--- config.mk ---
export PLATFORM = asap7
export DESIGN_NAME = sync_updown_counter
export DESIGN_NICKNAME = d
export VERILOG_FILES = /design/src/rtl/sync_updown_counter_pkg.sv /design/src/rtl/sync_updown_counter_jk_cell.sv /design/src/rtl/sync_updown_counter.sv
export SDC_FILE = /design/constraint.sdc
export NUM_CORES = 1
export LEC_CHECK = 0
export BUFFER_PORTS_ARGS = -buffer_cell BUFx2_ASAP7_75t_R
export CELL_PAD_IN_SITES_DETAIL_PLACEMENT = 1
export CELL_PAD_IN_SITES_GLOBAL_PLACEMENT = 1
export CORE_UTILIZATION = 36
export CORNER = TC
export CTS_CLUSTER_DIAMETER = 8
export CTS_CLUSTER_SIZE = 16
export DETAILED_ROUTE_END_ITERATION = 10
export PLACE_DENSITY_LB_ADDON = 0.1
export SLEW_MARGIN = 10
export SYNTH_ARGS = -nofsm -noshare
export SYNTH_HDL_FRONTEND = slang
export SYNTH_SLANG_ARGS = --single-unit
--- constraint.sdc ---
# times in ps, capacitances in fF
create_clock -name clk -period 260 [get_ports clk]
set_input_delay 52 -clock clk [delete_from_list [all_inputs] [get_ports clk]]
set_output_delay 52 -clock clk [all_outputs]
set_load 0.5 [all_outputs]
--- src/rtl/sync_updown_counter_pkg.sv ---
// sync_updown_counter_pkg
//   Shared constants for the up/down counter slice.
//   OP_* : two-bit operation encodings on the counter's op port.
package sync_updown_counter_pkg;

  localparam logic [1:0] OP_HOLD  = 2'b00;
  localparam logic [1:0] OP_COUNT = 2'b01;
  localparam logic [1:0] OP_LOAD  = 2'b10;
  localparam logic [1:0] OP_CLEAR = 2'b11;

endpackage

--- src/rtl/sync_updown_counter_jk_cell.sv ---
// jk_cell
//   One counter state bit: negative-edge JK flip-flop with synchronous,
//   active-high reset, built around a single D storage element.
//   Ports:
//     clk   : clock, state changes on the falling edge
//     reset : synchronous active-high reset, forces q=0
//     j, k  : JK controls (00 hold, 10 set, 01 clear, 11 toggle)
//     q     : stored bit
module jk_cell (
  input  logic clk,
  input  logic reset,
  input  logic j,
  input  logic k,
  output logic q
);

  // Power-up value keeps the count at 0 before the first edge.
  logic q_r = 1'b0;

  always_ff @(negedge clk) begin
    if (reset) q_r <= 1'b0;
    else       q_r <= (j & ~q_r) | (~k & q_r);
  end

  assign q = q_r;

endmodule

--- src/rtl/sync_updown_counter.sv ---
// sync_updown_counter
//   WIDTH-bit synchronous up/down counter with hold/count/load/clear,
//   built from WIDTH jk_cell bits. All state updates on the falling edge.
//   Optional feature macro: SYNC_UPDOWN_COUNTER_SATURATE_EN
//     defined   : a count at terminal count holds q (saturates), wrap still pulses
//     undefined : counting wraps modulo 2^WIDTH
//   Ports:
//     clk   : clock (negative-edge active)
//     reset : synchronous active-high reset, overrides every op
//     op    : 00 hold, 01 count, 10 load, 11 clear
//     up    : count direction, 1 up / 0 down
//     din   : parallel load value
//     q     : registered count
//     q_    : ~q
//     tc    : combinational terminal count for the current direction
//     wrap  : one-cycle pulse after a count taken at terminal count
module sync_updown_counter
  import sync_updown_counter_pkg::*;
#(
  parameter int WIDTH = 8
) (
  input  logic             clk,
  input  logic             reset,
  input  logic [1:0]       op,
  input  logic             up,
  input  logic [WIDTH-1:0] din,
  output logic [WIDTH-1:0] q,
  output logic [WIDTH-1:0] q_,
  output logic             tc,
  output logic             wrap
);

  logic [WIDTH-1:0] tog_up, tog_dn, tog;
  logic [WIDTH-1:0] j, k;
  logic             count_en, sat_hold;
  logic             wrap_r = 1'b0;

  assign q_       = ~q;
  assign count_en = (op == OP_COUNT);
  assign tc       = up ? (&q) : ~(|q);

`ifdef SYNC_UPDOWN_COUNTER_SATURATE_EN
  // At the end of the range a count freezes the bits instead of rolling over.
  assign sat_hold = count_en & tc;
`else
  assign sat_hold = 1'b0;
`endif

  // Ripple toggle chain: bit i toggles when all lower bits are 1 (up)
  // or all lower bits are 0, i.e. q_ all 1 (down). Bit 0 always toggles.
  genvar i;
  generate
    for (i = 0; i < WIDTH; i++) begin : g_tog
      if (i == 0) begin : g_lsb
        assign tog_up[i] = 1'b1;
        assign tog_dn[i] = 1'b1;
      end else begin : g_upper
        assign tog_up[i] = tog_up[i-1] & q[i-1];
        assign tog_dn[i] = tog_dn[i-1] & q_[i-1];
      end
    end
  endgenerate

  assign tog = up ? tog_up : tog_dn;

  // JK drive per op; default is hold (J=K=0).
  always_comb begin
    j = '0;
    k = '0;
    case (op)
      OP_COUNT: begin
        if (!sat_hold) begin
          j = tog;
          k = tog;
        end
      end
      OP_LOAD: begin
        j = din;
        k = ~din;
      end
      OP_CLEAR: begin
        k = '1;
      end
      default: ;
    endcase
  end

  jk_cell u_bit [WIDTH-1:0] (
    .clk   (clk),
    .reset (reset),
    .j     (j),
    .k     (k),
    .q     (q)
  );

  // wrap marks that the previous edge was a count taken at terminal count.
  always_ff @(negedge clk) begin
    if (reset) wrap_r <= 1'b0;
    else       wrap_r <= count_en & tc;
  end

  assign wrap = wrap_r;

endmodule

==> results of run 1 <==
metal layers:
metal	share of wire [%]	up-vias	global-route usage, %
M7	0	-	0
M6	0	0	0
M5	3.2	0	2.667
M4	6.9	19	2.248
M3	53	60	15.02
M2	37	607	15.35
M1	-	463	-
stage by stage:
step,setup slack [ps],TNS (ps)
after global placement,-102.4,-1452
after CTS,-139.4,-1797
after floorplan,-86.54,-665.1
final,-141.9,-1824
after detailed placement,-104.3,-1480
after global routing,-146.0,-1904
report_power, final:
group | internal, mW | switching, mW | leakage [nW]
registers | 0.0449 | 0.00332 | 2.22
logic | 0.0424 | 0.0268 | 18.4
clock network | 0.0156 | 0.0161 | 0.273
state kept, by name, summed over array words and instances (netlist names):
name and flops:
u_bit.q 8, wrap 1
kinds of logic (layout without fill, tap and decap cells):
family          after synthesis  count (layout)  synth area share (%)
compound gates               16              16                 16.02
buf+inv                      27              87                 14.54
simple gates                 46              46                 42.26
xor+xnor                      2               2                 2.961
flops                         9               9                 24.23
layout make-up:
type / count / area (um^2)
clock buffer: 4 / 0.2916
timing repair buffer: 68 / 6.503
sequential: 9 / 2.683
multi-input combinational: 64 / 6.882
inverter: 15 / 1.064
tap: 40 / 1.166
fill: 251 / 10.86
final timing paths:
path	from	endpoint	depth (start not counted)
max	u_bit[0].q	tc	4
min	u_bit[3].q	u_bit[5].q	4
min reg2reg	u_bit[3].q	u_bit[5].q	4
max reg2reg	u_bit[3].q	u_bit[7].q	7
placed cells by master (no fill, tap or decap), types with 2 or more instances in the layout:
cell,synthesis,final
BUFx2,12,16
AOI21x1,3,3
INVx2,1,4
DFFLQNx1,9,5
AND5x1,3,3
OR3x1,9,9
AO21x1,6,6
AND3x1,6,6
INVx8,0,2
AND2x4,0,4
OR4x1,2,2
INVx4,0,2
DFFLQNx2,0,4
NOR2x1,6,6
AND2x2,8,4
BUFx6f,0,9
AND4x1,4,4
INVx3,1,2
AO32x1,2,2
BUFx3,0,45
AND4x2,2,2
INVx1,13,5
tightest hold or removal path: cells and delay by family, from the launching register on:
| kind | cells | cell delay (ps) |
|---|---|---|
| AOI/OAI and AO/OA | 2 | 35 |
| DFF | 1 | 61 |
| and+or+nand+nor | 2 | 30 |
what timing repair did:
action,in CTS,in global routing
resized for setup,24,12
setup endpoints to repair,27,27
pin swaps,10,6
hold buffers,0,0
setup buffers,7,10
==> impl_metrics.yaml, run 1 <==
synth:
  yosysTopAreaCell: "DFFLQNx1"
  synth-warning-count: 1
  yosys-top-cells-area: "DFFLQNx1, BUFx2, OR3x1, AND2x2, INVx1"
  synthFlopType: "DFFLQNx1"
  synthArstFlopShare_pct: 0
  synth.top_cell.area_share_pct: 24.23
  ys_seq_elements: 9
  syn_avg_cell_area_um2: 0.1083
  netlist-cell-type-count: 28
  syn_nets: 113
  synthCells: 100
  ys_seq_area_share_pct: 24.23
  yosysMostFrequentCell: "INVx1"
  netlist_area_um2: 10.83
  synth_commonest_cells: "INVx1, BUFx2, DFFLQNx1, OR3x1, AND2x2"
critical_path:
  crit_path_cell_trace: "AND4x2 -> AND4x1 -> AO21x2 -> BUFx3"
  path_buf_inv: 1
  crit_type: "reg2out"
  crit_fanout: 4
  cp-end-kind: "output pin"
  ff2ff_setup_slack_ps: 2
  critPathLaunchType: "flop"
  slowest_delay_ps: 70
  required_ps: 208
  cp_slowest_cell: "DFFLQNx2"
  critPathTopFamily: "simple AND/OR/NAND/NOR gates"
  crit_arrival_ps: 350
sta:
  finalClockSkew_ps: 2.298
  grt_setup_unrepaired: "yes"
  finalSetupViolations: 26
  hold_slack_ps: 109.0
  fin_ws_ps: -141.9
  maxSlewViolCount: 0
  hold_violations: 0
  tightest_slew_ps: 43.48
  slew_headroom_pct: 86.41
detailed_routing:
  wl_m3_um: 182
  route.detailed.drc: 0
  dr.pass1.iters: 2
  wl_per_cell_um: 1.730
  m2Wirelength_um: 127
  num_vias: 1149
  avgViaCountPerCell: 5.745
  drtAntennaViolNets: 0
  drt_iter0_drc: 7
  wirelength_um: 346
  m4_length_um: 24
clocking:
  cts_buffers: 3
  clock-sinks: 9
  root_buffer: "BUFx2"
  clk_pin_slew_ps: 18
  clock_path_buffers: 2
  cts_tree: "done"
  clock_latency_ps: 42
  htreeDepth: 1
placed_design:
  post-dp-hpwl_um: 249.3
  dp.cells: 184
  place.gp.congestion: 0.4697
  postPlaceCellArea_um2: 16.27
  io_buffers: 30
final_layout:
  diodes: 0
  stdcell_area_um2: 18.59
  drive_above_1_share_pct: 65.63
  fin_nets: 174
  utilization_pct: 63.12
  finalNonFillerCells: 200
  areaGrowthSynthToFinish_pct: 71.60
status:
  status: "complete, but fails checks"
  violations: "setup timing"
power_and_ir_drop:
  total_power_mw: 0.1491
  pwr_density_cell_nw_per_um2: 8020
  vdd_drop_max_mv: 4.612
  p_leak_nw: 20.91
global_route:
  first_global_vias: 1119
  grt_max_degree: 11
  grt_pass1_wl_um: 523
  grt.total_usage_pct: 7.273
  overflow: 0
die:
  die_y_um: 7.485
  die_w_um: 7.485
  fp.dieArea_um2: 56.03
  num_io_pins: 31
  placementRows: 20
  start_util_pct: 36.78
  core_um2: 29.45
min_path:
  hp-class: "reg2reg"
run:
  cap_violations: 0
No activity file was read; power rests on OpenSTA's default activity.
==> inputs of run 2 (changes only) <==
Settings changed: SETUP_SLACK_MARGIN set to 2.0.
==> run 2 against run 1 <==
  * The run still ends with setup timing unresolved
  * Worst setup slack improved by 0.26 ps
  * Via count increased by 0.44%
  * Die area unchanged
  * Critical endpoint unchanged
  * Largest cell class unchanged
==> impl_metrics.yaml, run 2 (same netlist as run 1, synthesis figures left out) <==
global_route:
  first_global_vias: 1119
  grt.total_usage_pct: 7.273
  grt_max_degree: 11
  overflow: 0
  grt_pass1_wl_um: 523
detailed_routing:
  route.detailed.drc: 0
  drt_iter0_drc: 5
  wl_per_cell_um: 1.765
  dr.pass1.iters: 2
  num_vias: 1154
  drtAntennaViolNets: 0
  avgViaCountPerCell: 5.770
  wirelength_um: 353
die:
  die_y_um: 7.485
  die_w_um: 7.485
  start_util_pct: 36.78
  fp.dieArea_um2: 56.03
  core_um2: 29.45
  placementRows: 20
  num_io_pins: 31
final_layout:
  diodes: 0
  layout_common_cells: "BUFx3, BUFx2, BUFx6f, OR3x1"
  finalNonFillerCells: 200
  areaGrowthSynthToFinish_pct: 72.14
  drive_above_1_share_pct: 65.63
  area.sequential_um2: 2.683
  stdcell_area_um2: 18.65
  largest_reg_flops: 8
  utilization_pct: 63.32
  multiInputGateArea_um2: 6.882
  nFillCells: 251
  final_common_cell: "BUFx3"
  fin_nets: 174
placed_design:
  dp.cells: 184
  place.gp.congestion: 0.4697
  postPlaceCellArea_um2: 16.27
  post-dp-hpwl_um: 249.3
  preCtsSetupSlack_ps: -104.3
  io_buffers: 30
clocking:
  cts-hold-fix-buffers: 0
  cts_tree: "done"
  root_buffer: "BUFx2"
  clock_latency_ps: 42
  htreeDepth: 1
  cts_buffers: 3
  clk_pin_slew_ps: 17
  clock_path_buffers: 2
  clock-sinks: 9
critical_path:
  crit_arrival_ps: 350
  crit_type: "reg2out"
  path_buf_inv: 1
  crit_fanout: 4
  required_ps: 208
  slowest_delay_ps: 75
  critPathLaunchType: "flop"
  cp_slowest_cell: "DFFLQNx2"
  cp-end-kind: "output pin"
  critPathTopFamily: "flip-flops"
  crit_path_cell_trace: "NOR2x2 -> AND5x2 -> AO21x2 -> BUFx3"
sta:
  slew_headroom_pct: 86.55
  finalSetupViolations: 26
  tns_ps: -1828
  maxSlewViolCount: 0
  hold_slack_ps: 110.3
  grt_setup_unrepaired: "yes"
  finalClockSkew_ps: 1.936
  tightest_slew_ps: 43.04
  hold_violations: 0
  fin_ws_ps: -141.7
power_and_ir_drop:
  pwr_density_cell_nw_per_um2: 8027
  p_leak_nw: 21.01
  total_power_mw: 0.1497
  vdd_drop_max_mv: 4.598
status:
  status: "complete, but fails checks"
  violations: "setup timing"
run:
  cap_violations: 0
min_path:
  hp-class: "reg2reg"
[run 2: cell types whose count changed in the layout (fill, tap and decap cells not counted)]
cell and delta:
BUFx3 -1, BUFx6f +1
[run 2: final cells by class]
class,count,area share [%]
Sequential cell,9,14.39
Timing Repair Buffer,68,35.18
Clock buffer,4,1.564
Multi-Input combinational cell,64,36.90
Tap cell,40,6.255
Inverter,15,5.708
[run 2: worst paths after layout]
path | startpoint | end | slack, ps | cells past startpoint
min | u_bit[6].q | wrap | 110 | 3
max reg2reg | u_bit[3].q | u_bit[7].q | -0.4 | 7
max | u_bit[0].q | tc | -142 | 4
min reg2reg | u_bit[6].q | wrap | 110 | 3
[run 2: tightest hold or removal path: stages (launching register included)]
cell and delay [ps]:
DFFLQNx1 64, NOR2x1 13, AO21x2 21, AND3x2 27
[run 2: repair_timing]
action,CTS,global route
setup buffers,7,10
setup endpoints to repair,27,27
pin swaps,10,7
gates resized for setup,24,14
[run 2: metal layers]
metal	global-route usage, %	wire [um]
M7	0	0
M6	0	0
M5	2.667	11
M4	2.248	25
M3	15.02	188
M2	15.35	128
[run 2: where the power goes]
part           internal, mW  switching, mW
clock                0.0156         0.0162
sequential           0.0449        0.00335
combinational        0.0426         0.0270
total                 0.103         0.0465
==> inputs of run 3 (changes only) <==
Settings changed: CORE_ASPECT_RATIO set to 1.4, PLACE_DENSITY set to 0.84, PLACE_DENSITY_LB_ADDON 0.1 to not set.
==> run 3 against run 2 <==
  * The flow still finishes with violations (setup timing)
  * Utilization is 5.3 points higher
  * Design area is 4.8% higher
  * First-iteration DRC count grew to 6.4 times the previous value
  * Clock skew is 0.94 ps higher
  * Via count is 10% higher
  * Non-clock buffer count is 3 higher
  * Die area is 0.56% higher
==> impl_metrics.yaml, run 3 (same netlist as run 1, synthesis figures left out) <==
status:
  status: "complete, but fails checks"
  violations: "setup timing"
power_and_ir_drop:
  p_leak_nw: 22.23
  total_power_mw: 0.1562
  vdd_drop_max_mv: 4.599
  pwr_density_cell_nw_per_um2: 7987
global_route:
  overflow: 0
  grt.total_usage_pct: 9.447
  grt_pass1_wl_um: 633
  first_global_vias: 1214
  grt_max_degree: 11
critical_path:
  path_buf_inv: 1
  cp_slowest_cell: "DFFLQNx2"
  required_ps: 208
  crit_type: "reg2out"
  crit_fanout: 4
  slowest_delay_ps: 72
  crit_path_cell_trace: "AND4x2 -> AND4x1 -> AO21x2 -> BUFx3"
  critPathTopFamily: "simple AND/OR/NAND/NOR gates"
  critPathLaunchType: "flop"
  reg2reg_depth: 7
  cp-end-kind: "output pin"
  path_depth: 4
  crit_arrival_ps: 356
final_layout:
  nFillCells: 248
  drive_above_1_share_pct: 68.71
  diodes: 0
  area.sequential_um2: 2.697
  largest_reg_flops: 8
  layout_common_cells: "BUFx3, BUFx2, BUFx6f, OR3x1"
  utilization_pct: 68.59
  finalNonFillerCells: 209
  final_common_cell: "BUFx3"
  areaGrowthSynthToFinish_pct: 80.48
  fin_nets: 177
  multiInputGateArea_um2: 6.998
clocking:
  cts_tree: "done"
  clock_path_buffers: 2
  cts_buffers: 3
  clock-sinks: 9
  clock_latency_ps: 43
  root_buffer: "BUFx2"
  cts-hold-fix-buffers: 0
  clk_pin_slew_ps: 19
  htreeDepth: 1
placed_design:
  post-dp-hpwl_um: 255.4
  preCtsSetupSlack_ps: -103.2
  place.gp.congestion: 0.4750
  io_buffers: 30
  dp.cells: 185
die:
  die_w_um: 6.636
  fp.dieArea_um2: 56.34
  placementRows: 23
  core_um2: 28.50
  start_util_pct: 38.01
  die_y_um: 8.490
  num_io_pins: 31
detailed_routing:
  route.detailed.drc: 0
  wirelength_um: 467
  wl_per_cell_um: 2.234
  drt_iter0_drc: 32
  num_vias: 1269
  dr.pass1.iters: 2
  drtAntennaViolNets: 0
  avgViaCountPerCell: 6.072
run:
  cap_violations: 0
sta:
  maxSlewViolCount: 0
  hold_slack_ps: 111.9
  grt_setup_unrepaired: "yes"
  finalSetupViolations: 26
  finalClockSkew_ps: 2.881
  fin_ws_ps: -148.3
  slew_headroom_pct: 84.92
  tightest_slew_ps: 48.24
  hold_violations: 0
min_path:
  hp-class: "reg2reg"
  holdPathStages: 3
==> run 3: worst paths after layout <==
kind | slack, ps | endpoint | start
worst max register to register | -18 | u_bit[1].q | u_bit[0].q
worst max-delay path | -148 | tc | u_bit[2].q
worst min-delay path | 112 | u_bit[3].q | u_bit[3].q
worst min register to register | 112 | u_bit[3].q | u_bit[3].q
==> run 3: layout make-up <==
type / instances / share of cell area [%]
sequential: 9 / 13.80
tap: 46 / 6.861
timing repair buffer: 71 / 36.47
clock buffer: 4 / 1.491
inverter: 15 / 5.593
multi-input combinational: 64 / 35.79
==> run 3: layer usage <==
layer	GRT usage (%)	vias up	routed length [um]
M5	3.173	0	25
M3	23.07	87	256
M6	0	0	0
M1	-	469	-
M4	2.527	28	34
M2	16.33	685	151
M7	0	-	0
==> run 3: stage by stage <==
stage	instance area, um^2	setup TNS (ps)
2_1_floorplan	11.91	-665.1
3_3_place_gp	15.95	-1398
3_5_place_dp	15.95	-1440
4_1_cts	18.20	-1841
5_1_grt	19.55	-2123
6_report	19.55	-2046
==> run 3: repair_timing <==
| action | CTS | global route |
|---|---|---|
| setup buffers | 13 | 12 |
| gates resized for setup | 34 | 22 |
| setup endpoints to repair | 27 | 26 |
| pin swaps | 11 | 17 |
| cloned | 0 | 0 |
==> run 3: worst reg2reg max path, stage by stage, from the launching register on <==
cell      delay [ps]
DFFLQNx2          78
BUFx3             29
BUFx6f            19
BUFx3             21
XOR2x2            35
AND2x4            20
XNOR2x2           34
AO32x1            32
==> run 3: report_power, final <==
part	total [mW]	switching (mW)	leakage, nW	internal [mW]
Sequential	0.0493	0.00427	2.28	0.0450
Combinational	0.0747	0.0295	19.7	0.0452
Clock	0.0322	0.0166	0.273	0.0156
